Note: the PDK is modified. The flow below ran on ASAP7 with modified .lib files, in which the cells' delays, pin capacitances and power were randomly rescaled. The results are therefore not those of the original ASAP7. The other PDK files (.lef, .gds, wire RC) are unchanged.

File: src/rtl/sudoku_pkg.sv
// Shared types for the sudoku sequencer: controller states, result codes, grid sizes
// and the BCD-digit to one-hot cell encoding used by the solver's input buffer.
package sudoku_pkg;

  localparam int CELLS   = 81;
  localparam int DIGIT_W = 4;

  typedef enum logic [2:0] {IDLE, CLEAR, LOAD, START, RUN, DRAIN} state_t;

  typedef enum logic [1:0] {RES_NONE, RES_SOLVED, RES_FAIL, RES_STUCK} result_t;

  // Digits 1..9 map to bit d-1; blank (0) and the non-BCD codes 10..15 map to no candidate.
  function automatic logic [8:0] digit_to_onehot(input logic [DIGIT_W-1:0] d);
    logic [8:0] oh;
    oh = '0;
    if (d >= 4'd1 && d <= 4'd9) oh[d - 4'd1] = 1'b1;
    return oh;
  endfunction

endpackage

File: src/rtl/sudoku_sequencer_progress_monitor.sv
// Watches the solver grid while it runs: flags a fully solved grid, and a stuck one when the
// grid stops changing for STALL_LIMIT cycles or the run reaches TIMEOUT cycles.
module progress_monitor
  import sudoku_pkg::*;
#(
  parameter int STALL_LIMIT = 4,
  parameter int TIMEOUT     = 1023
) (
  input  logic                          clock,
  input  logic                          reset_L,
  input  logic                          clear,
  input  logic                          run,
  input  logic [8:0][8:0][DIGIT_W-1:0]  hr_vals,
  output logic                          solved,
  output logic                          stuck
);

  localparam int STALL_W = $clog2(STALL_LIMIT + 1);
  localparam int RUN_W   = $clog2(TIMEOUT + 1);

  logic [8:0][8:0][DIGIT_W-1:0] snapshot;
  logic [STALL_W-1:0]           stall_cnt;
  logic [STALL_W-1:0]           stall_nxt;
  logic [RUN_W-1:0]             run_cnt;
  logic [RUN_W-1:0]             run_nxt;

  // Limits compare against the post-increment counts so the verdict lands in the
  // cycle that completes the limit, not one cycle later.
  always_comb begin
    solved = 1'b1;
    for (int r = 0; r < 9; r++) begin
      for (int c = 0; c < 9; c++) begin
        if (hr_vals[r][c] == '0) solved = 1'b0;
      end
    end

    stall_nxt = '0;
    if (hr_vals == snapshot) begin
      stall_nxt = (stall_cnt == STALL_W'(STALL_LIMIT)) ? stall_cnt : stall_cnt + 1'b1;
    end

    run_nxt = (run_cnt == RUN_W'(TIMEOUT)) ? run_cnt : run_cnt + 1'b1;

    stuck = (stall_nxt == STALL_W'(STALL_LIMIT)) || (run_nxt == RUN_W'(TIMEOUT));
  end

  always_ff @(posedge clock or negedge reset_L) begin
    if (!reset_L) begin
      snapshot  <= '0;
      stall_cnt <= '0;
      run_cnt   <= '0;
    end else if (clear) begin
      snapshot  <= '0;
      stall_cnt <= '0;
      run_cnt   <= '0;
    end else if (run) begin
      snapshot  <= hr_vals;
      stall_cnt <= stall_nxt;
      run_cnt   <= run_nxt;
    end
  end

endmodule

File: src/rtl/sudoku_sequencer.sv
// Puzzle lifecycle controller for one solver: clear, load 81 digits, start, watch for a verdict,
// then drain the 81 result digits with valid/ready backpressure.
module sudoku_sequencer
  import sudoku_pkg::*;
#(
  parameter int STALL_LIMIT = 4,
  parameter int TIMEOUT     = 1023
) (
  input  logic                          clock,
  input  logic                          reset_L,
  input  logic                          in_valid,
  output logic                          in_ready,
  input  logic [DIGIT_W-1:0]            in_data,
  output logic                          cell_we,
  output logic [6:0]                    cell_addr,
  output logic [8:0]                    cell_onehot,
  output logic                          solver_reset_L,
  output logic                          solve_start,
  input  logic                          solver_fail,
  input  logic [8:0][8:0][DIGIT_W-1:0]  hr_vals,
  output logic                          out_valid,
  input  logic                          out_ready,
  output logic [DIGIT_W-1:0]            out_data,
  output logic                          out_last,
  output logic                          busy,
  output logic [1:0]                    result,
  output logic                          done
);

  localparam logic [6:0] LAST_CELL = 7'(CELLS - 1);

  state_t     state;
  result_t    res;
  logic [6:0] load_idx;
  logic [6:0] out_idx;
  logic [3:0] out_row;
  logic [3:0] out_col;
  logic       solved;
  logic       stuck;

  assign in_ready    = (state == LOAD);
  assign cell_we     = in_ready && in_valid;
  assign cell_addr   = load_idx;
  assign cell_onehot = cell_we ? digit_to_onehot(in_data) : 9'd0;

  // Row/column are tracked alongside the linear index to avoid a divide-by-9 on the read path.
  assign out_data = out_valid ? hr_vals[out_row][out_col] : '0;
  assign out_last = out_valid && (out_idx == LAST_CELL);
  assign busy     = (state != IDLE);
  assign result   = res;

  progress_monitor #(
    .STALL_LIMIT (STALL_LIMIT),
    .TIMEOUT     (TIMEOUT)
  ) u_monitor (
    .clock   (clock),
    .reset_L (reset_L),
    .clear   (state == START),
    .run     (state == RUN),
    .hr_vals (hr_vals),
    .solved  (solved),
    .stuck   (stuck)
  );

  always_ff @(posedge clock or negedge reset_L) begin
    if (!reset_L) begin
      state          <= IDLE;
      res            <= RES_NONE;
      load_idx       <= '0;
      out_idx        <= '0;
      out_row        <= '0;
      out_col        <= '0;
      solver_reset_L <= 1'b0;
      solve_start    <= 1'b0;
      out_valid      <= 1'b0;
      done           <= 1'b0;
    end else begin
      solver_reset_L <= 1'b1;
      solve_start    <= 1'b0;
      done           <= 1'b0;
      case (state)
        IDLE: begin
          if (in_valid) begin
            state          <= CLEAR;
            solver_reset_L <= 1'b0;
          end
        end
        CLEAR: begin
          state    <= LOAD;
          res      <= RES_NONE;
          load_idx <= '0;
        end
        LOAD: begin
          if (cell_we) begin
            if (load_idx == LAST_CELL) begin
              load_idx    <= '0;
              state       <= START;
              solve_start <= 1'b1;
            end else begin
              load_idx <= load_idx + 7'd1;
            end
          end
        end
        START: begin
          state <= RUN;
        end
        RUN: begin
          // Contradiction outranks a full grid, which outranks the stall/timeout verdict.
          if (solver_fail) begin
            res       <= RES_FAIL;
            state     <= DRAIN;
            out_valid <= 1'b1;
          end else if (solved) begin
            res       <= RES_SOLVED;
            state     <= DRAIN;
            out_valid <= 1'b1;
          end else if (stuck) begin
            res       <= RES_STUCK;
            state     <= DRAIN;
            out_valid <= 1'b1;
          end
        end
        DRAIN: begin
          if (out_ready) begin
            if (out_idx == LAST_CELL) begin
              state     <= IDLE;
              out_valid <= 1'b0;
              done      <= 1'b1;
              out_idx   <= '0;
              out_row   <= '0;
              out_col   <= '0;
            end else begin
              out_idx <= out_idx + 7'd1;
              if (out_col == 4'd8) begin
                out_col <= '0;
                out_row <= out_row + 4'd1;
              end else begin
                out_col <= out_col + 4'd1;
              end
            end
          end
        end
        default: state <= IDLE;
      endcase
    end
  end

endmodule

File: config.mk
export PLATFORM = asap7
export DESIGN_NAME = sudoku_sequencer
export DESIGN_NICKNAME = d
export VERILOG_FILES = /design/src/rtl/sudoku_pkg.sv /design/src/rtl/sudoku_sequencer_progress_monitor.sv /design/src/rtl/sudoku_sequencer.sv
export SDC_FILE = /design/constraint.sdc
export NUM_CORES = 1
export LEC_CHECK = 0
export BC_NLDM_LIB_FILES = /design/modified/asap7sc7p5t_AO_RVT_FF_nldm_211120.lib /design/modified/asap7sc7p5t_INVBUF_RVT_FF_nldm_220122.lib /design/modified/asap7sc7p5t_OA_RVT_FF_nldm_211120.lib /design/modified/asap7sc7p5t_SIMPLE_RVT_FF_nldm_211120.lib /design/modified/asap7sc7p5t_SEQ_RVT_FF_nldm_220123.lib
export CAP_MARGIN = 0
export CORE_ASPECT_RATIO = 2
export CORE_UTILIZATION = 60
export CORNER = BC
export CTS_BUF_LIST = BUFx4_ASAP7_75t_R BUFx8_ASAP7_75t_R BUFx16f_ASAP7_75t_R
export DETAILED_ROUTE_END_ITERATION = 8
export DONT_BUFFER_PORTS = 1
export GPL_TIMING_DRIVEN = 0
export PLACE_DENSITY = 0.78
export SETUP_SLACK_MARGIN = 2.0
export SKIP_LAST_GASP = 1
export SLEW_MARGIN = 0
export SYNTH_ARGS = -nofsm -noshare
export SYNTH_HDL_FRONTEND = slang
export SYNTH_SLANG_ARGS = --single-unit
File: constraint.sdc
# times in ps, capacitances in fF
create_clock -name clock -period 790 [get_ports clock]
set_input_delay 39.5 -clock clock [delete_from_list [all_inputs] [get_ports clock]]
set_output_delay 39.5 -clock clock [all_outputs]
set_load 1 [all_outputs]
File: asap7_excerpts/config.mk
# From asap7/config.mk (excerpt)
# The design's config.mk overrides what is set with ?=.
export DONT_USE_CELLS          = *x1p*_ASAP7* *xp*_ASAP7*
export DONT_USE_CELLS          += SDF* ICG*
export PLACE_DENSITY ?= 0.60
export MIN_ROUTING_LAYER       ?= M2
export MIN_CLK_ROUTING_LAYER   ?= M4
export MAX_ROUTING_LAYER       ?= M7
File: asap7_excerpts/tech.lef
# From asap7/lef/asap7_tech_1x_201209.lef (excerpt)
LAYER M2
  TYPE ROUTING ;
  DIRECTION HORIZONTAL ;
  WIDTH 0.018 ;
  PITCH 0.045 0.036 ;
END M2
LAYER M3
  TYPE ROUTING ;
  DIRECTION VERTICAL ;
  PITCH 0.036 ;
  WIDTH 0.018 ;
END M3
LAYER M4
  TYPE ROUTING ;
  DIRECTION HORIZONTAL ;
  PITCH 0.048 ;
  WIDTH 0.024 ;
END M4
LAYER M5
  TYPE ROUTING ;
  DIRECTION VERTICAL ;
  PITCH 0.048 ;
  WIDTH 0.024 ;
END M5
LAYER M6
  TYPE ROUTING ;
  DIRECTION HORIZONTAL ;
  PITCH 0.064 ;
  WIDTH 0.032 ;
END M6
LAYER M7
  TYPE ROUTING ;
  DIRECTION VERTICAL ;
  PITCH 0.064 ;
  WIDTH 0.032 ;
  TYPE ROUTING ;
  DIRECTION VERTICAL ;
END M7
# From asap7/lef/asap7sc7p5t_28_R_1x_220121a.lef (excerpt)
SITE asap7sc7p5t
  CLASS CORE ;
  SIZE 0.054 BY 0.270 ;
END asap7sc7p5t
File: asap7_excerpts/setRC.tcl
# From asap7/setRC.tcl (excerpt)
# kohm/um and fF/um, for estimates until the routed wires are extracted.
set_layer_rc -layer M2 -resistance 4.62311E-02 -capacitance 1.84542E-01
set_layer_rc -layer M3 -resistance 3.63251E-02 -capacitance 1.53955E-01
set_layer_rc -layer M4 -resistance 2.03083E-02 -capacitance 1.89434E-01
set_layer_rc -layer M5 -resistance 1.93005E-02 -capacitance 1.71593E-01
set_layer_rc -layer M6 -resistance 1.18619E-02 -capacitance 1.76146E-01
set_layer_rc -layer M7 -resistance 1.25311E-02 -capacitance 1.47030E-01
set_wire_rc -signal -resistance 3.23151E-02 -capacitance 1.73323E-01
set_wire_rc -clock -resistance 5.13971E-02 -capacitance 1.44549E-01
File: asap7_excerpts/modified/cells.lib
/* modified .lib: these are not the original PDK's values */
/* An excerpt, not the whole library; the values are the modified ones that the flow read. Cells:
   for some kinds of gate, the type with the most total area after synthesis (run 1). Some cells of
   the worst setup path after layout (run 1) are included. Delay tables are given for some arcs of
   that path, cut to the rows and columns near its slews and loads. Of an arc's conditions, only
   those that set its delay on the path are kept. The other tables are samples, cut to their first
   index points. Units and nominal conditions, the same in each file, are given once. Everything
   else is left out. */
/* /design/modified/asap7sc7p5t_AO_RVT_FF_nldm_211120.lib (modified) */
library (asap7sc7p5t_AO_RVT_FF_nldm_211120) {
  delay_model : table_lookup;
  capacitive_load_unit (1,ff);
  leakage_power_unit : "1pW";
  time_unit : "1ps";
  voltage_unit : "1V";
  nom_voltage : 0.77;
  lu_table_template (delay_template_7x7_x1) {
    variable_1 : input_net_transition;
    variable_2 : total_output_net_capacitance;
  }
  power_lut_template (power_template_7x7_x1) {
    variable_1 : input_transition_time;
    variable_2 : total_output_net_capacitance;
  }
  cell (AO32x1_ASAP7_75t_R) {
    area : 0.11664;
    leakage_power () {
      value : 32.4197;
    }
    pin (Y) {
      direction : output;
      function : "(A1 * A2 * A3) + (B1 * B2)";
      timing () {
        related_pin : "A3";
        timing_sense : positive_unate;
        timing_type : combinational;
        when : "(A1 * A2 * B1 * !B2)";
        cell_fall (delay_template_7x7_x1) {
          index_1 ("10, 20, 40");
          index_2 ("0.72, 1.44");
          values ( \
            "28.0427, 31.0632", \
            "30.9824, 34.0037", \
            "36.0793, 39.1172" \
          );
        }
      }
      internal_power () {
        related_pin : "B2";
        when : "(!A1 * !A2 * !A3 * B1)";
        rise_power (power_template_7x7_x1) {
          index_1 ("5, 10, 20");
          index_2 ("0.72, 1.44");
          values ( \
            "0.136633, 0.141604", \
            "0.132745, 0.137368", \
            "0.128942, 0.130627" \
          );
        }
      }
    }
    pin (A1) {
      direction : input;
      capacitance : 0.789425;
      rise_capacitance : 0.782467;
      fall_capacitance : 0.789425;
    }
    pin (A2) {
      direction : input;
      capacitance : 0.667027;
      rise_capacitance : 0.667027;
      fall_capacitance : 0.662271;
    }
    pin (A3) {
      direction : input;
      capacitance : 0.734776;
      rise_capacitance : 0.734776;
      fall_capacitance : 0.729641;
    }
    pin (B1) {
      direction : input;
      capacitance : 0.689991;
      rise_capacitance : 0.688926;
      fall_capacitance : 0.689991;
    }
    pin (B2) {
      direction : input;
      capacitance : 0.629186;
      rise_capacitance : 0.629186;
      fall_capacitance : 0.621896;
    }
  }
}
/* /design/modified/asap7sc7p5t_INVBUF_RVT_FF_nldm_220122.lib (modified) */
library (asap7sc7p5t_INVBUF_RVT_FF_nldm_211120) {
  lu_table_template (delay_template_7x7_x1) {
    variable_1 : input_net_transition;
    variable_2 : total_output_net_capacitance;
  }
  cell (BUFx2_ASAP7_75t_R) {
    area : 0.0729;
    leakage_power () {
      value : 46.0987;
    }
    pin (Y) {
      direction : output;
      function : "A";
      timing () {
        related_pin : "A";
        timing_sense : positive_unate;
        timing_type : combinational;
        cell_rise (delay_template_7x7_x1) {
          index_1 ("5, 10");
          index_2 ("1.44, 2.88");
          values ( \
            "11.1647, 13.1768", \
            "12.5062, 14.5133" \
          );
        }
      }
    }
    pin (A) {
      direction : input;
      capacitance : 0.594353;
      rise_capacitance : 0.594353;
      fall_capacitance : 0.594007;
    }
  }
  cell (INVx1_ASAP7_75t_R) {
    area : 0.04374;
    leakage_power () {
      value : 16.6343;
    }
    pin (Y) {
      direction : output;
      function : "!A";
      timing () {
        related_pin : "A";
        timing_sense : negative_unate;
        timing_type : combinational;
        cell_fall (delay_template_7x7_x1) {
          index_1 ("40, 80, 160, 320");
          index_2 ("2.88, 5.76, 11.52, 23.04");
          values ( \
            "28.7892, 41.9648, 62.9966, 103.907", \
            "36.9923, 54.8654, 81.6739, 123.38", \
            "47.2209, 70.5993, 106.935, 161.163", \
            "58.9039, 90.8341, 139.452, 211.165" \
          );
        }
      }
    }
    pin (A) {
      direction : input;
      capacitance : 0.888831;
      rise_capacitance : 0.888781;
      fall_capacitance : 0.888831;
    }
  }
}
/* /design/modified/asap7sc7p5t_OA_RVT_FF_nldm_211120.lib (modified) */
library (asap7sc7p5t_OA_RVT_FF_nldm_211120) {
  lu_table_template (delay_template_7x7_x1) {
    variable_1 : input_net_transition;
    variable_2 : total_output_net_capacitance;
  }
  cell (OA211x2_ASAP7_75t_R) {
    area : 0.11664;
    pin (Y) {
      direction : output;
      function : "(A1 * B * C) + (A2 * B * C)";
      timing () {
        related_pin : "C";
        timing_sense : positive_unate;
        timing_type : combinational;
        when : "(A1 * A2 * B)";
        cell_fall (delay_template_7x7_x1) {
          index_1 ("40, 80, 160, 320");
          index_2 ("1.44, 2.88");
          values ( \
            "63.2545, 67.9924", \
            "82.7901, 87.8311", \
            "111.15, 116.696", \
            "153.503, 159.742" \
          );
        }
      }
    }
    pin (A1) {
      direction : input;
      capacitance : 0.546578;
      rise_capacitance : 0.542005;
      fall_capacitance : 0.546578;
    }
    pin (A2) {
      direction : input;
      capacitance : 0.576123;
      rise_capacitance : 0.575768;
      fall_capacitance : 0.576123;
    }
    pin (B) {
      direction : input;
      capacitance : 0.441387;
      rise_capacitance : 0.441387;
      fall_capacitance : 0.434594;
    }
    pin (C) {
      direction : input;
      capacitance : 0.451734;
      rise_capacitance : 0.451734;
      fall_capacitance : 0.443533;
    }
  }
  cell (OAI22x1_ASAP7_75t_R) {
    area : 0.1458;
    leakage_power () {
      value : 66.0429;
    }
    pin (Y) {
      direction : output;
      function : "(!A1 * !A2) + (!B1 * !B2)";
    }
    pin (A1) {
      direction : input;
      capacitance : 1.20962;
      rise_capacitance : 1.1931;
      fall_capacitance : 1.20962;
    }
    pin (A2) {
      direction : input;
      capacitance : 1.34854;
      rise_capacitance : 1.34854;
      fall_capacitance : 1.34757;
    }
    pin (B1) {
      direction : input;
      capacitance : 1.11543;
      rise_capacitance : 1.11404;
      fall_capacitance : 1.11543;
    }
    pin (B2) {
      direction : input;
      capacitance : 1.26175;
      rise_capacitance : 1.26175;
      fall_capacitance : 1.24514;
    }
  }
}
/* /design/modified/asap7sc7p5t_SIMPLE_RVT_FF_nldm_211120.lib (modified) */
library (asap7sc7p5t_SIMPLE_RVT_FF_nldm_250407) {
  lu_table_template (delay_template_7x7) {
    variable_1 : input_net_transition;
    variable_2 : total_output_net_capacitance;
  }
  power_lut_template (power_template_7x7) {
    variable_1 : input_transition_time;
    variable_2 : total_output_net_capacitance;
  }
  cell (AND4x1_ASAP7_75t_R) {
    area : 0.10206;
    cell_leakage_power : 27.382;
    leakage_power () {
      value : 27.382;
    }
    pin (Y) {
      direction : output;
      function : "(A * B * C * D)";
    }
    pin (A) {
      direction : input;
      capacitance : 0.69047;
      rise_capacitance : 0.689207;
      fall_capacitance : 0.69047;
    }
    pin (B) {
      direction : input;
      capacitance : 0.644552;
      rise_capacitance : 0.644552;
      fall_capacitance : 0.633482;
    }
    pin (C) {
      direction : input;
      capacitance : 0.642717;
      rise_capacitance : 0.642717;
      fall_capacitance : 0.630664;
    }
    pin (D) {
      direction : input;
      capacitance : 0.661559;
      rise_capacitance : 0.661559;
      fall_capacitance : 0.64874;
    }
  }
  cell (AND5x1_ASAP7_75t_R) {
    area : 0.11664;
    pin (Y) {
      direction : output;
      function : "(A * B * C * D * E)";
      timing () {
        related_pin : "E";
        timing_sense : positive_unate;
        timing_type : combinational;
        cell_rise (delay_template_7x7) {
          index_1 ("20, 40");
          index_2 ("5.76, 11.52, 23.04");
          values ( \
            "68.2621, 92.4466, 138.784", \
            "70.5417, 94.8086, 141.145" \
          );
        }
      }
    }
    pin (A) {
      direction : input;
      capacitance : 0.59407;
      rise_capacitance : 0.59211;
      fall_capacitance : 0.59407;
    }
    pin (B) {
      direction : input;
      capacitance : 0.547091;
      rise_capacitance : 0.547091;
      fall_capacitance : 0.536453;
    }
    pin (C) {
      direction : input;
      capacitance : 0.545607;
      rise_capacitance : 0.545607;
      fall_capacitance : 0.534022;
    }
    pin (D) {
      direction : input;
      capacitance : 0.545269;
      rise_capacitance : 0.545269;
      fall_capacitance : 0.533048;
    }
    pin (E) {
      direction : input;
      capacitance : 0.588425;
      rise_capacitance : 0.588425;
      fall_capacitance : 0.575292;
    }
  }
  cell (NAND2x1_ASAP7_75t_R) {
    area : 0.08748;
    cell_leakage_power : 56.2276;
    leakage_power () {
      value : 56.2276;
    }
    pin (Y) {
      direction : output;
      function : "(!A) + (!B)";
      timing () {
        related_pin : "A";
        timing_sense : negative_unate;
        timing_type : combinational;
        cell_rise (delay_template_7x7) {
          index_1 ("5, 10, 20");
          index_2 ("1.44, 2.88");
          values ( \
            "16.3921, 22.9308", \
            "19.1658, 25.749", \
            "24.6807, 31.5235" \
          );
        }
      }
    }
    pin (A) {
      direction : input;
      capacitance : 1.14372;
      rise_capacitance : 1.14372;
      fall_capacitance : 1.10803;
    }
    pin (B) {
      direction : input;
      capacitance : 1.14538;
      rise_capacitance : 1.14368;
      fall_capacitance : 1.14538;
    }
  }
  cell (NOR2x1_ASAP7_75t_R) {
    area : 0.08748;
    cell_leakage_power : 18.3492;
    leakage_power () {
      value : 18.3492;
    }
    pin (Y) {
      direction : output;
      function : "(!A * !B)";
      timing () {
        related_pin : "A";
        timing_sense : negative_unate;
        timing_type : combinational;
        cell_rise (delay_template_7x7) {
          index_1 ("5, 10, 20");
          index_2 ("0.72, 1.44");
          values ( \
            "8.23732, 10.5307", \
            "9.71692, 12.0835", \
            "11.6231, 14.4448" \
          );
        }
      }
    }
    pin (A) {
      direction : input;
      capacitance : 1.18749;
      rise_capacitance : 1.1475;
      fall_capacitance : 1.18749;
    }
    pin (B) {
      direction : input;
      capacitance : 1.20357;
      rise_capacitance : 1.20357;
      fall_capacitance : 1.20143;
    }
  }
  cell (OR3x1_ASAP7_75t_R) {
    area : 0.08748;
    pin (Y) {
      direction : output;
      function : "(A) + (B) + (C)";
      timing () {
        related_pin : "B";
        timing_sense : positive_unate;
        timing_type : combinational;
        cell_fall (delay_template_7x7) {
          index_1 ("10, 20, 40");
          index_2 ("0.72, 1.44");
          values ( \
            "27.7765, 31.2807", \
            "30.7905, 34.2918", \
            "35.6029, 39.2194" \
          );
        }
      }
    }
    pin (A) {
      direction : input;
      capacitance : 0.705991;
      rise_capacitance : 0.705991;
      fall_capacitance : 0.704664;
    }
    pin (B) {
      direction : input;
      capacitance : 0.662242;
      rise_capacitance : 0.649577;
      fall_capacitance : 0.662242;
    }
    pin (C) {
      direction : input;
      capacitance : 0.697969;
      rise_capacitance : 0.683816;
      fall_capacitance : 0.697969;
    }
  }
  cell (OR4x1_ASAP7_75t_R) {
    area : 0.10206;
    cell_leakage_power : 60.0953;
    leakage_power () {
      value : 60.0953;
    }
    pin (Y) {
      direction : output;
      function : "(A) + (B) + (C) + (D)";
    }
    pin (A) {
      direction : input;
      capacitance : 0.709484;
      rise_capacitance : 0.709484;
      fall_capacitance : 0.70781;
    }
    pin (B) {
      direction : input;
      capacitance : 0.662737;
      rise_capacitance : 0.650316;
      fall_capacitance : 0.662737;
    }
    pin (C) {
      direction : input;
      capacitance : 0.661321;
      rise_capacitance : 0.647639;
      fall_capacitance : 0.661321;
    }
    pin (D) {
      direction : input;
      capacitance : 0.680878;
      rise_capacitance : 0.666004;
      fall_capacitance : 0.680878;
    }
  }
  cell (TIEHIx1_ASAP7_75t_R) {
    area : 0.04374;
    cell_leakage_power : 0.415126;
    leakage_power () {
      value : 0.415126;
    }
    pin (H) {
      direction : output;
      function : "1";
    }
  }
  cell (XNOR2x2_ASAP7_75t_R) {
    area : 0.16038;
    cell_leakage_power : 75.6389;
    leakage_power () {
      value : 75.6389;
    }
    pin (Y) {
      direction : output;
      function : "(A * B) + (!A * !B)";
      timing () {
        related_pin : "A";
        timing_sense : non_unate;
        timing_type : combinational;
        cell_rise (delay_template_7x7) {
          index_1 ("5, 10");
          index_2 ("1.44, 2.88");
          values ( \
            "22.6015, 25.0729", \
            "23.8609, 26.3382" \
          );
        }
      }
      internal_power () {
        related_pin : "B";
        rise_power (power_template_7x7) {
          index_1 ("5, 10, 20");
          index_2 ("1.44, 2.88");
          values ( \
            "2.02439, 2.05634", \
            "2.00505, 2.03509", \
            "1.99333, 2.02396" \
          );
        }
      }
    }
    pin (A) {
      direction : input;
      capacitance : 1.38527;
      rise_capacitance : 1.37706;
      fall_capacitance : 1.38527;
    }
    pin (B) {
      direction : input;
      capacitance : 1.29836;
      rise_capacitance : 1.29836;
      fall_capacitance : 1.17532;
    }
  }
}
/* /design/modified/asap7sc7p5t_SEQ_RVT_FF_nldm_220123.lib (modified) */
library (asap7sc7p5t_SEQ_RVT_FF_nldm_220123) {
  lu_table_template (delay_template_7x7) {
    variable_1 : input_net_transition;
    variable_2 : total_output_net_capacitance;
  }
  power_lut_template (passive_power_template_7x1) {
    variable_1 : input_transition_time;
  }
  cell (DFFASRHQNx1_ASAP7_75t_R) {
    area : 0.37908;
    leakage_power () {
      value : 150.63;
    }
    pin (QN) {
      direction : output;
      function : "IQN";
      timing () {
        related_pin : "CLK";
        timing_sense : non_unate;
        timing_type : rising_edge;
        cell_rise (delay_template_7x7) {
          index_1 ("10, 20");
          index_2 ("5.76, 11.52, 23.04");
          values ( \
            "70.1615, 90.2915, 127.767", \
            "73.4685, 93.591, 131.067" \
          );
        }
      }
    }
    pin (CLK) {
      direction : input;
      capacitance : 0.704413;
      rise_capacitance : 0.704413;
      fall_capacitance : 0.704141;
      internal_power () {
        when : "(!D * !RESETN * !SETN * !QN)";
        rise_power (passive_power_template_7x1) {
          index_1 ("5, 10");
          values ( \
            "0.317775, 0.313177" \
          );
        }
      }
    }
    pin (D) {
      direction : input;
      capacitance : 0.872801;
      rise_capacitance : 0.872801;
      fall_capacitance : 0.868715;
    }
    pin (RESETN) {
      direction : input;
      capacitance : 1.12407;
      rise_capacitance : 1.12407;
      fall_capacitance : 1.12042;
    }
    pin (SETN) {
      direction : input;
      capacitance : 1.63024;
      rise_capacitance : 1.62695;
      fall_capacitance : 1.63024;
    }
    ff (IQN,IQNN) {
      clear : "!SETN";
      clocked_on : "CLK";
      next_state : "!D";
      preset : "!RESETN";
    }
  }
}
# results with the modified .lib
# Word-level counts from Yosys, hierarchy flattened
# Index checks and enable logic that the tools add are counted.
[totals]
register_bits = 368
latchBits = 0
ram_bits = 0
rom_bits = 0
in_bits = 333
out_inout_bits = 30
word_cells = 358
memories = 0
[op_classes]
n_addsub = 7
n_mul = 0
div = 0
order_cmp = 6
eq_ne = 19
shift = 0
mux = 134
bitwise_logic = 0
reduce_logical = 99
[op_table]
columns = ["cell", "count"]
rows = [
  ["2-to-1 mux 324 bit", 2],
  ["== test 324 bit", 1],
  ["logical NOT 4 bit", 81],
  ["binary-select mux 36 bit (select 4 bit)", 1],
  ["2-to-1 mux 1 bit", 95],
  ["2-to-1 mux 3 bit", 12],
  ["2-to-1 mux 36 bit", 1],
  ["2-to-1 mux 10 bit", 3],
  ["2-to-1 mux 4 bit", 6],
  ["2-to-1 mux 7 bit", 3],
  ["== test 10 bit (second input constant)", 2],
  ["2-to-1 mux 9 bit", 2],
  ["one-hot mux 3 bit (6 select lines)", 1],
  ["binary-select mux 4 bit (select 4 bit)", 1],
  ["< comparator 4 x 5 -> 1 bit (second input constant)", 3],
  ["adder 7 x 1 -> 7 bit (second input constant)", 2],
  ["== test 7 bit (second input constant)", 2],
  ["one-hot mux 7 bit (2 select lines)", 1],
  ["== test 3 bit (second input constant)", 4],
  ["adder 10 x 1 -> 10 bit (second input constant)", 1],
  ["nonzero test 2 bit", 5],
  ["adder 4 x 1 -> 4 bit (second input constant)", 2],
  [">= comparator 4 x 1 -> 1 bit (second input constant)", 2],
  ["== test 3 x 2 -> 1 bit (second input constant)", 2],
  ["20 further kinds", 30],
]

# Longest topological paths before layout
# Gate-level depths: netlist (run 1).
[depth]
ltp_word = 85
ltp_mapped = 12

# Modules after synthesis
# From an unflattened synthesis (run 1), not the netlist that was laid out.
[hier_totals]
cells_unflattened = 2424
area_unflattened_um2 = 361.176
[modules_own_cells]
columns = ["module", "n_inst", "cells_per_inst", "area_each_um2", "seq_area_each_um2"]
rows = [
  ["progress_monitor", 1, 1693, 282.560, 127.750],
  ["sudoku_sequencer", 1, 731, 78.615, 11.751],
]

# Worst setup path after synthesis (run 1)
# No wires, ideal clock.
[synth_timing]
path_kind = "flip-flop to output port"
from = "register out_row[3]"
to = "output port out_data[0]"
t_arrival_ps = 340.2
slack_ps = 410.3
path_stages_with_launch = 9
path_buffers = 0
path_cell_list = "DFFASRHQNx1 > INVx1 > AND3x1 > AND2x2 > AO32x1 > AND3x1 > AO221x1 > OR4x1 > OA211x2"
[synth_between]
elab_chain_len = 5
[synth_lines]
columns = ["item", "line", "source"]
rows = [
  ["start, declared", "sudoku_sequencer.sv:36", "logic [3:0] out_row;"],
  ["start signal, assigned", "sudoku_sequencer.sv:136", "out_row <= out_row + 4'd1;"],
  ["binary-select mux 36 bit (select 4 bit)", "sudoku_sequencer.sv:47", "assign out_data = out_valid ? hr_vals[out_row][out_col] : '0;"],
  ["2-to-1 mux 36 bit (not written as such)", "sudoku_sequencer.sv:47", ""],
  ["binary-select mux 4 bit (select 4 bit)", "sudoku_sequencer.sv:47", ""],
  ["2-to-1 mux 4 bit (not written as such)", "sudoku_sequencer.sv:47", ""],
  ["2-to-1 mux 4 bit", "sudoku_sequencer.sv:47", ""],
  ["end, declared", "sudoku_sequencer.sv:23", "output logic [DIGIT_W-1:0] out_data,"],
]
# No other way between the ends. The select of a mux whose other input is x is not followed.

# Worst setup path after layout (run 1)
[layout_timing]
from = "register out_row[0]"
to = "output port out_data[1]"
# Same word-level chain as after synthesis.

# The excerpt's cells in the synthesized netlist (run 1)
[synth_cells_by_type]
columns = ["lib_cell", "count", "total_area_um2"]
rows = [
  ["DFFASRHQNx1", 368, 139.501],
  ["XNOR2x2", 246, 39.453],
  ["AO32x1", 212, 24.728],
  ["OAI22x1", 144, 20.995],
  ["OA211x2", 150, 17.496],
  ["INVx1", 374, 16.359],
  ["OR4x1", 152, 15.513],
  ["NAND2x1", 154, 13.472],
  ["BUFx2", 159, 11.591],
  ["AND4x1", 32, 3.266],
  ["OR3x1", 32, 2.799],
  ["NOR2x1", 19, 1.662],
  ["AND5x1", 10, 1.166],
  ["TIEHIx1", 1, 0.044],
  ["types not in the excerpt (24)", 340, 41.626],
  ["total", 2393, 349.672],
]

# Worst setup path after layout (run 1), arc by arc
# Loads are pin plus wire capacitance. Wire resistance can move a delay away from a plain table lookup.
[layout_path_start]
path_kind = "flip-flop to output port"
launch_clk_at_ps = 67.5
[layout_path_arcs]
columns = ["lib_cell", "arc", "edge_in_out", "input_wire_delay_ps", "in_slew_ps", "output_load_fF", "arc_delay_ps"]
rows = [
  ["DFFASRHQNx1", "CLK->QN", "rise->rise", 0.0, 17.2, 9.24, 82.8],
  ["INVx1", "A->Y", "rise->fall", 3.3, 83.2, 8.71, 68.7],
  ["OA211x2", "C->Y", "fall->fall", 2.0, 97.1, 1.65, 89.5],
  ["OR3x1", "B->Y", "fall->fall", 0.3, 22.8, 1.11, 33.3],
  ["AO32x1", "A3->Y", "fall->fall", 0.1, 15.2, 1.38, 32.3],
  ["OR3x1", "B->Y", "fall->fall", 0.2, 15.1, 1.13, 31.3],
  ["NAND2x1", "A->Y", "fall->rise", 0.0, 16.0, 1.87, 24.4],
  ["AND5x1", "E->Y", "rise->rise", 0.4, 29.7, 0.79, 48.5],
  ["OR3x1", "C->Y", "rise->rise", 0.1, 21.5, 2.43, 27.0],
]
[layout_path_end]
t_arrival_ps = 512.1
required_time_ps = 750.5
slack_ps = 238.4

# results with the modified .lib
==> results of run 1 <==
[synth_stat cells, types with 6 or more instances]
| library cell | n |
|---|---|
| XOR2x2 | 28 |
| OR5x1 | 32 |
| OA21x2 | 24 |
| BUFx3 | 6 |
| XNOR2x2 | 246 |
| OA211x2 | 150 |
| AOI21x1 | 7 |
| AND2x2 | 30 |
| NAND2x1 | 154 |
| OAI22x1 | 144 |
| OAI21x1 | 55 |
| AO32x1 | 212 |
| AND5x1 | 10 |
| OR3x1 | 32 |
| INVx1 | 374 |
| AND3x1 | 27 |
| AO221x1 | 14 |
| AO21x1 | 33 |
| XNOR2x1 | 59 |
| BUFx2 | 159 |
| AND4x1 | 32 |
| NOR2x1 | 19 |
| DFFASRHQNx1 | 368 |
| OR4x1 | 152 |
| OR2x2 | 13 |
[sequential cells by signal (all words and copies together) (netlist names), 3 cells and up]
name / count
u_monitor.stall_cnt: 3
out_col: 4
out_row: 4
state: 3
out_idx: 7
u_monitor.run_cnt: 10
cell_addr: 7
u_monitor.snapshot: 324
[worst paths after layout]
path	from	to	slack, ps
worst max-delay path	out_row[0]$_DFFE_PN0P_	out_data[1]	238
worst min-delay path	hr_vals[206]	u_monitor.snapshot[206]$_DFFE_PN0P_	-4
worst max register to register	u_monitor.snapshot[298]$_DFFE_PN0P_	state[0]$_DFFE_PN0P_	352
worst min register to register	u_monitor.snapshot[243]$_DFFE_PN0P_	u_monitor.snapshot[243]$_DFFE_PN0P_	57
max in group asynchronous	reset_L	u_monitor.snapshot[124]$_DFFE_PN0P_	570
min in group asynchronous	reset_L	cell_addr[3]$_DFFE_PN0P_	8
[final cells by class]
cell class | instances | share of cell area (%)
clock inverter | 10 | 0.233
clock buffer | 25 | 1.63
inverter | 375 | 3.75
sequential | 368 | 31.9
buffer | 166 | 2.80
timing repair buffer | 742 | 12.9
multi-input combinational | 1483 | 41.5
tap | 252 | 1.68
tie | 368 | 3.68
[worst register-to-register path, stage delays in order (launching register included)]
cell and delay [ps]:
DFFASRHQNx1 67, XNOR2x1 30, OR4x1 51, OR5x1 52, OR4x1 43, OR4x1 54, OR3x2 58, NAND2x2 21
OA211x2 36
[metrics by stage]
step           utilization (%)  total power, uW
2_1_floorplan                -             3670
3_3_place_gp              64.5             4120
3_5_place_dp              64.7             4160
4_1_cts                   73.8             5040
5_1_grt                   75.6             5230
6_report                  75.6             5240
[routing by layer]
layer  wire length [um]  global-route usage (%)
M6                  211                   0.880
M4                 4310                    19.5
M3                 6920                    48.0
M2                 3040                    47.5
M7                  269                    2.01
M5                 2460                    24.0
[report_power, final]
| part | switching [uW] | internal, uW | total, uW |
|---|---|---|---|
| combinational | 1640 | 1670 | 3310 |
| clock | 340 | 253 | 594 |
| sequential | 318 | 1020 | 1340 |
| total | 2300 | 2940 | 5240 |
[cell families (layout without fill, tap and decap cells)]
family,count (synthesis),count (layout),share of synthesized area [%]
other,1,368,0.0125
AO/OA/AOI/OAI,643,643,22.4
AND/OR/NAND/NOR,507,507,13.9
flip-flops,368,368,39.9
XOR/XNOR,333,333,15.5
buffers and inverters,541,1318,8.19
==> flow_metrics.tcl, run 1 <==
set metrics [dict create \
    grt_max_degree 139 \
    cts_hold_buffers 611 \
    final_nets 3857 \
    worst_pin_slew_ps 420 \
    required_ps 751 \
    placement.io_buffers 0 \
    crit_arrival_ps 512 \
    slew_headroom_pct -31.3 \
    grt_pass1_vias 29100 \
    grt.total_usage_pct 27.9 \
    worstPathMaxFanout 9 \
    critPathMaxStageDelay_ps 90 \
    mostFrequentLayoutCells "895 x BUFx2, 374 x INVx1, 368 x DFFASRHQNx1, 368 x TIEHIx1, 246 x XNOR2x2" \
    finalMaxSlewViolations 109 \
    ff_latch_area_um2 140 \
    vdd_drop_max_uv 3890 \
    multiInputGateArea_um2 181 \
    place_hpwl_mm 12.2 \
    yosys_register_bits 368 \
    rsz0062_at_grt "false" \
    crit_chain "INVx1 > OA211x2 > OR3x1 > AO32x1 > OR3x1 > NAND2x1 > AND5x1 > OR3x1" \
    die_area_um2 689 \
    diodes 0 \
    cpMostUsedCell "OR3x1" \
    final_antenna_net_count 0 \
    reg2regPathDepth 8 \
    cp-start-kind "register" \
    crit_slowest_cell "OA211x2" \
    fin_crit_sh_pct 69.8 \
    yosys.area.top_type "DFFASRHQNx1" \
    violations "negative hold slack, max-slew violations" \
    place_ws_ps 339 \
    min_period_ps 552 \
    synth_top_cells_by_area "DFFASRHQNx1 40%, XNOR2x2 11%, AO32x1 7.1%, OAI22x1 6.0%, OA211x2 5.0%" \
    viasPerCell 9.53 \
    io_pins 363 \
    hold_class "input pin to register" \
    drc 0 \
    seq_area_frac_synth_pct 39.9 \
    cp_top_family "simple AND/OR/NAND/NOR gates" \
    vias 36100 \
    die_w_um 19.1 \
    clk_pin_slew_worst_paths_ps 21 \
    yosysUniqueCellTypes 38 \
    drt_iter0_drc 1818 \
    syn_area_um2 350 \
    cts_max_level 1 \
    avgSynthCellArea_um2 0.146 \
    clk_path_buf_depth 3 \
    dr.pass1.iters 8 \
    netlist_instances 2393 \
    cts_resized 0 \
    drive_above_1_share_pct 40.7 \
    rows 126 \
    ys_async_sr_fraction_pct 100 \
    layout_commonest_cell "BUFx2" \
    holdWs_ps -3.80 \
    start_util_pct 60.4 \
    gp_congestion 0.817 \
    crit_type "register to primary output" \
    clock_latency_ps 72 \
    drt_wl_total_mm 17.2 \
    status "finished with violations" \
    cts_buffers 20 \
    dp_cells 3015 \
    power_density_nw_per_um2 12000 \
    hold_depth 3 \
    grt_pass1_wl_mm 21.6 \
    yosys.area.top_type_share_pct 39.9 \
    setup_slack_ps 238 \
    path_depth 8 \
    path_buf_inv 1 \
    cp-end-kind "primary output" \
    area_delta_synth_final_pct 25.1 \
    maxCapViolCount 0 \
    hold_violations 23 \
    max_freq_mhz 1810 \
    yosys_warnings 1 \
    tns_ps 0 \
    core_area_um2 579 \
    place_area_um2 374 \
    synth_flop_cell "DFFASRHQNx1" \
    fin_area_um2 438 \
    clock_sinks 368 \
    fin_skew_ps 10.7 \
    grt_remaining_overflow 0 \
    wire_per_inst_um 4.54 \
    fin_cells 3789 \
    power.leakage_uw 0.132 \
    finalSetupViolCount 0 \
    cts_tree "built" \
    cts_root_buf "BUFx8" \
    fill_cells 2539 \
    postCtsSetupBuffers 0 \
    fp.dieH_um 36.1 \
]
Power figures use the tool's default switching activity.
==> inputs of run 2 (changes only) <==
--- a/config.mk
+++ b/config.mk
@@ -8,13 +8,13 @@
 export BC_NLDM_LIB_FILES = /design/modified/asap7sc7p5t_AO_RVT_FF_nldm_211120.lib /design/modified/asap7sc7p5t_INVBUF_RVT_FF_nldm_220122.lib /design/modified/asap7sc7p5t_OA_RVT_FF_nldm_211120.lib /design/modified/asap7sc7p5t_SIMPLE_RVT_FF_nldm_211120.lib /design/modified/asap7sc7p5t_SEQ_RVT_FF_nldm_220123.lib
 export CAP_MARGIN = 0
 export CORE_ASPECT_RATIO = 2
-export CORE_UTILIZATION = 60
+export CORE_UTILIZATION = 58
 export CORNER = BC
 export CTS_BUF_LIST = BUFx4_ASAP7_75t_R BUFx8_ASAP7_75t_R BUFx16f_ASAP7_75t_R
 export DETAILED_ROUTE_END_ITERATION = 8
 export DONT_BUFFER_PORTS = 1
 export GPL_TIMING_DRIVEN = 0
-export PLACE_DENSITY = 0.78
+export PLACE_DENSITY = 0.79
 export SETUP_SLACK_MARGIN = 2.0
 export SKIP_LAST_GASP = 1
 export SLEW_MARGIN = 0
==> constraint.sdc (replaced) <==
# times in ps, capacitances in fF
create_clock -name clock -period 440 [get_ports clock]
set_input_delay 22 -clock clock [delete_from_list [all_inputs] [get_ports clock]]
set_output_delay 22 -clock clock [all_outputs]
set_load 1 [all_outputs]
# results with the modified .lib
==> flow_metrics.tcl, run 2 (same netlist as run 1, synthesis figures left out) <==
set metrics [dict create \
    power.leakage_uw 0.147 \
    grt.total_usage_pct 27.5 \
    fin_crit_sh_pct 102 \
    regMostFlops "u_monitor.snapshot" \
    clkPwrFrac_pct 10.5 \
    rows 128 \
    r2r-start "state[2]$_DFFE_PN0P_" \
    io_pins 363 \
    cp-start-kind "register" \
    clock_latency_ps 72 \
    start_util_pct 58.4 \
    combPwrFrac_pct 65.4 \
    die_w_um 19.4 \
    wl_m2_mm 3.11 \
    dr.pass1.iters 5 \
    grt_remaining_overflow 0 \
    crit_slowest_cell "OA211x2" \
    drt_wl_total_mm 19.4 \
    core_area_um2 599 \
    hold_violations 17 \
    worstHoldStart "hr_vals[19]" \
    p_sw_uw 4420 \
    area_delta_synth_final_pct 37.6 \
    vias 40700 \
    cts_max_level 1 \
    fin_cells 4364 \
    setup_slack_ps -9.06 \
    finalMaxSlewViolations 109 \
    min_period_ps 449 \
    final_nets 4431 \
    crit_type "register to primary output" \
    reg2reg_to "u_monitor.snapshot[275]$_DFFE_PN0P_" \
    viasPerCell 9.34 \
    power.internal_uw 5660 \
    mostFrequentLayoutCells "1425 x BUFx2, 370 x INVx1, 368 x DFFASRHQNx1, 368 x TIEHIx1, 246 x XNOR2x2" \
    placement.io_buffers 0 \
    drive_above_1_share_pct 49.3 \
    grt_pass1_vias 29500 \
    fill_cells 2140 \
    cp-end-kind "primary output" \
    top_regs "u_monitor.snapshot x324, u_monitor.run_cnt x10" \
    holdWs_ps -3.73 \
    layout_commonest_cell "BUFx2" \
    crit_arrival_ps 427 \
    slew_headroom_pct -31.9 \
    clk_pin_slew_worst_paths_ps 34 \
    gp_congestion 0.843 \
    grt_max_degree 147 \
    violations "negative hold slack, max-slew violations, negative setup slack" \
    clk_path_buf_depth 3 \
    reg2reg_slack_ps -3 \
    drc 0 \
    place_ws_ps 17.4 \
    die_area_um2 711 \
    pwr-share-seq_pct 24.1 \
    wl_m3_mm 8.09 \
    fin_skew_ps 11.7 \
    final_antenna_net_count 0 \
    grt_pass1_wl_mm 21.9 \
    dp_cells 3018 \
    hold_depth 5 \
    finalSetupViolCount 8 \
    worst_pin_slew_ps 422 \
    holdPathEnd "u_monitor.snapshot[19]$_DFFE_PN0P_" \
    drt_iter0_drc 1853 \
    clock_sinks 368 \
    reg2regPathDepth 10 \
    required_ps 418 \
    critPathMaxStageDelay_ps 54 \
    wl_m4_mm 4.42 \
    cts_buffers 20 \
    swShare_pct 43.8 \
    fp.dieH_um 36.7 \
    status "finished with violations" \
    maxCapViolCount 0 \
    cp_top_family "compound AO/OA/AOI/OAI gates" \
    finalPower_uw 10100 \
    largest_register_ff_count 324 \
    rsz0062_at_grt "true" \
    crit_chain "BUFx3 > BUFx4f > BUFx4f > NAND2x1 > OA211x2 > OAI21x1 > AO32x1 > AND2x2 > OR4x1 > OA211x2" \
    place_hpwl_mm 12.7 \
    hold_class "input pin to register" \
    vdd_drop_max_uv 7290 \
    power_density_nw_per_um2 20900 \
    path_buf_inv 3 \
    cts_tree "built" \
    wire_per_inst_um 4.44 \
    max_freq_mhz 2230 \
    diodes 0 \
    cts_root_buf "BUFx8" \
    worstPathMaxFanout 10 \
]
## run 2: worst reg2reg max path: cells and delay by family (launching register included)
family          cells  stage delay (ps)
compound gates      1               34
buf+inv             6              181
flops               1               53
simple gates        3              157
## run 2: cell type report
cell class	count	area [um^2]	area share [%]
timing repair buffer	1316	97.9	20.3
sequential	368	140	29.0
multi-input combinational	1483	182	37.9
clock buffer	25	7.14	1.49
tap	256	7.46	1.55
buffer	166	13.6	2.83
clock inverter	7	0.554	0.115
inverter	375	16.5	3.43
tie	368	16.1	3.35
## run 2: layer usage
layer	track usage [%]	share of wire, %	vias up
M1	-	-	11600
M2	45.1	16	19300
M3	50.6	42	7460
M4	14.3	23	2133
M5	27.2	18	197
M6	0.0541	0.65	61
M7	1.05	1.2	-
## run 2: metrics by stage
stage	instance area, um^2	TNS, ps	util, %	hold WS (ps)
2_1_floorplan	366	0	-	1.38
3_3_place_gp	373	0	62.3	30.3
3_5_place_dp	374	0	62.4	9.11
4_1_cts	428	0	71.4	-32.2
5_1_grt	481	-12.6	80.3	-0.364
6_report	481	-26.2	80.3	-3.73
## run 2: how the worst max path moves through the flow
stage	from	depth (start not counted)	slack, ps	endpoint
after floorplan	u_monitor.snapshot[91]$_DFFE_PN0P_	8	78	state[0]$_DFFE_PN0P_
after global placement	out_row[0]$_DFFE_PN0P_	9	20	out_data[2]
after detailed placement	out_row[0]$_DFFE_PN0P_	9	17	out_data[2]
after CTS	out_row[1]$_DFFE_PN0P_	10	2	out_data[2]
after global routing	out_row[1]$_DFFE_PN0P_	11	-7	out_data[2]
final	out_row[1]$_DFFE_PN0P_	10	-9	out_data[2]
## run 2: power by group through the flow
stage | clock network (uW) | registers [uW] | logic [uW]
final | 1050 | 2430 | 6590
after detailed placement | 0 | 2410 | 5060
after CTS | 1020 | 2380 | 5790
after global routing | 1050 | 2440 | 6510
after floorplan | 0 | 2350 | 4230
after global placement | 0 | 2400 | 4990
## run 2: what timing repair did
action,CTS,global route
endpoints found under the setup margin,4,14
pin swaps,9,33
hold buffers,612,682
setup buffers,5,13
hold endpoints to repair,453,324
==> inputs of run 3 (changes only) <==
--- a/config.mk
+++ b/config.mk
@@ -8,13 +8,13 @@
 export BC_NLDM_LIB_FILES = /design/modified/asap7sc7p5t_AO_RVT_FF_nldm_211120.lib /design/modified/asap7sc7p5t_INVBUF_RVT_FF_nldm_220122.lib /design/modified/asap7sc7p5t_OA_RVT_FF_nldm_211120.lib /design/modified/asap7sc7p5t_SIMPLE_RVT_FF_nldm_211120.lib /design/modified/asap7sc7p5t_SEQ_RVT_FF_nldm_220123.lib
 export CAP_MARGIN = 0
 export CORE_ASPECT_RATIO = 2
-export CORE_UTILIZATION = 58
+export CORE_UTILIZATION = 60
 export CORNER = BC
 export CTS_BUF_LIST = BUFx4_ASAP7_75t_R BUFx8_ASAP7_75t_R BUFx16f_ASAP7_75t_R
 export DETAILED_ROUTE_END_ITERATION = 8
 export DONT_BUFFER_PORTS = 1
 export GPL_TIMING_DRIVEN = 0
-export PLACE_DENSITY = 0.79
+export PLACE_DENSITY = 0.78
 export SETUP_SLACK_MARGIN = 2.0
 export SKIP_LAST_GASP = 1
 export SLEW_MARGIN = 0
==> constraint.sdc (replaced) <==
# times in ps, capacitances in fF
create_clock -name clock -period 560 [get_ports clock]
set_input_delay 28 -clock clock [delete_from_list [all_inputs] [get_ports clock]]
set_output_delay 28 -clock clock [all_outputs]
set_load 1 [all_outputs]
# results with the modified .lib
==> flow_metrics.tcl, run 3 (same netlist as run 1, synthesis figures left out) <==
set metrics [dict create \
    holdWs_ps -2.24 \
    fin_crit_sh_pct 96.5 \
    drt_wl_total_mm 18.7 \
    hold_class "input pin to register" \
    final_antenna_net_count 0 \
    min_period_ps 541 \
    dp_cells 3015 \
    layout_commonest_cell "BUFx2" \
    power.leakage_uw 0.141 \
    viasPerCell 9.59 \
    cts_max_level 1 \
    ff_latch_area_um2 140 \
    r2r-start "u_monitor.snapshot[255]$_DFFE_PN0P_" \
    wl_m4_mm 4.62 \
    violations "negative hold slack, max-slew violations" \
    start_util_pct 60.4 \
    worst_pin_slew_ps 364 \
    area_delta_synth_final_pct 33.2 \
    maxCapViolCount 0 \
    highest-signal-layer "M7" \
    gp_congestion 0.817 \
    vdd_drop_max_uv 5840 \
    die_w_um 19.1 \
    dr.pass1.iters 6 \
    clock_sinks 368 \
    reg2reg_to "state[0]$_DFFE_PN0P_" \
    drt_iter0_drc 2029 \
    final_nets 4243 \
    clk_path_buf_depth 3 \
    io_pins 363 \
    hold_violations 10 \
    reg2regPathDepth 8 \
    diodes 0 \
    required_ps 532 \
    mostFrequentLayoutCells "1281 x BUFx2, 374 x INVx1, 368 x DFFASRHQNx1, 368 x TIEHIx1, 246 x XNOR2x2" \
    slew_headroom_pct -13.8 \
    finalMaxSlewViolations 42 \
    max_freq_mhz 1850 \
    rsz0062_at_grt "false" \
    wire_per_inst_um 4.47 \
    die_area_um2 689 \
    clkPwrFrac_pct 10.9 \
    grt_pass1_wl_mm 21.3 \
    status "finished with violations" \
    rows 126 \
    tns_ps 0 \
    drive_above_1_share_pct 46.5 \
    fin_cells 4175 \
    cp-start-kind "register" \
    p_sw_uw 3410 \
    reg2reg_slack_ps 123 \
    drc 0 \
    cts_tree "built" \
    combPwrFrac_pct 64.5 \
    holdPathEnd "u_monitor.snapshot[272]$_DFFE_PN0P_" \
    fin_skew_ps 8.16 \
    regMostFlops "u_monitor.snapshot" \
    wl_m2_mm 3.18 \
    place_hpwl_mm 12.2 \
    grt_remaining_overflow 0 \
    swShare_pct 44.0 \
    crit_type "register to primary output" \
    multiInputGateArea_um2 181 \
    wl_m3_mm 7.58 \
    vias 40000 \
    power.internal_uw 4330 \
    finalSetupViolCount 0 \
    clock_latency_ps 70 \
    top_regs "u_monitor.snapshot x324, u_monitor.run_cnt x10" \
    cts_buffers 20 \
    fp.dieH_um 36.1 \
    clk_pin_slew_worst_paths_ps 20 \
    placement.io_buffers 0 \
    grt_pass1_vias 28800 \
    worstPathMaxFanout 10 \
    fill_cells 2228 \
    crit_arrival_ps 513 \
    largest_register_ff_count 324 \
    grt.total_usage_pct 27.6 \
    cts_root_buf "BUFx8" \
    worstHoldStart "hr_vals[272]" \
    hold_depth 5 \
    grt_max_degree 139 \
    pwr-share-seq_pct 24.6 \
    cp-end-kind "primary output" \
    core_area_um2 579 \
    power_density_nw_per_um2 16600 \
]
## run 3: worst max-delay path by stage
stage	from	endpoint	slack (ps)	cells after the start
3_5_place_dp	out_row[0]$_DFFE_PN0P_	out_data[1]	121	8
3_3_place_gp	out_row[0]$_DFFE_PN0P_	out_data[1]	116	8
5_1_grt	out_row[0]$_DFFE_PN0P_	out_data[0]	29	9
4_1_cts	out_row[0]$_DFFE_PN0P_	out_data[1]	45	8
2_1_floorplan	out_row[3]$_DFFE_PN0P_	out_data[0]	192	8
6_report	out_row[0]$_DFFE_PN0P_	out_data[0]	19	9
## run 3: metal layers
layer	vias to the layer above	global-route usage (%)
M7	-	2.58
M6	49	0.440
M5	321	23.0
M4	2164	19.8
M3	7468	47.6
M2	18800	46.7
M1	11200	-
## run 3: what timing repair did
item	4_1_cts	5_1_grt
hold buffers	612	510
setup endpoints to repair	0	0
endpoints found under the hold margin	464	259
resized for setup	0	0
setup buffers	0	0
## run 3: layout make-up
type | count | share of cell area (%)
clock inverters | 10 | 0.219
inverters | 375 | 3.53
clock buffers | 25 | 1.53
repair buffers | 1128 | 18.1
flip-flops and latches | 368 | 30.0
plain buffers | 166 | 2.63
multi-input cells | 1483 | 39.0
well taps | 252 | 1.58
tie cells | 368 | 3.46
## run 3: worst max-delay path, stage by stage (launching register included)
cell and delay, ps:
DFFASRHQNx1 82, INVx1 77, BUFx2 33, BUFx2 26, OA211x2 40, OAI21x1 23, AO32x1 38, AO221x1 30
OR4x1 38, OA211x2 49
## run 3: power groups by stage
stage          Sequential (uW)  Combinational [uW]  Clock (uW)
2_1_floorplan             1850                3320           0
3_3_place_gp              1880                3930           0
3_5_place_dp              1890                3980           0
4_1_cts                   1870                4520         812
5_1_grt                   1910                4940         841
6_report                  1900                4990         844
## run 3: metrics by stage
step	worst slack (ps)	util [%]	hold slack [ps]	total power (uW)	cell area (um^2)
after floorplan	192	-	7.38	5170	366
after global placement	116	64.5	18.8	5810	373
after detailed placement	121	64.7	7.45	5880	374
after CTS	45.2	73.8	-25.3	7200	427
after global routing	29.2	80.5	-1.93	7690	466
final	19.4	80.5	-2.24	7740	466
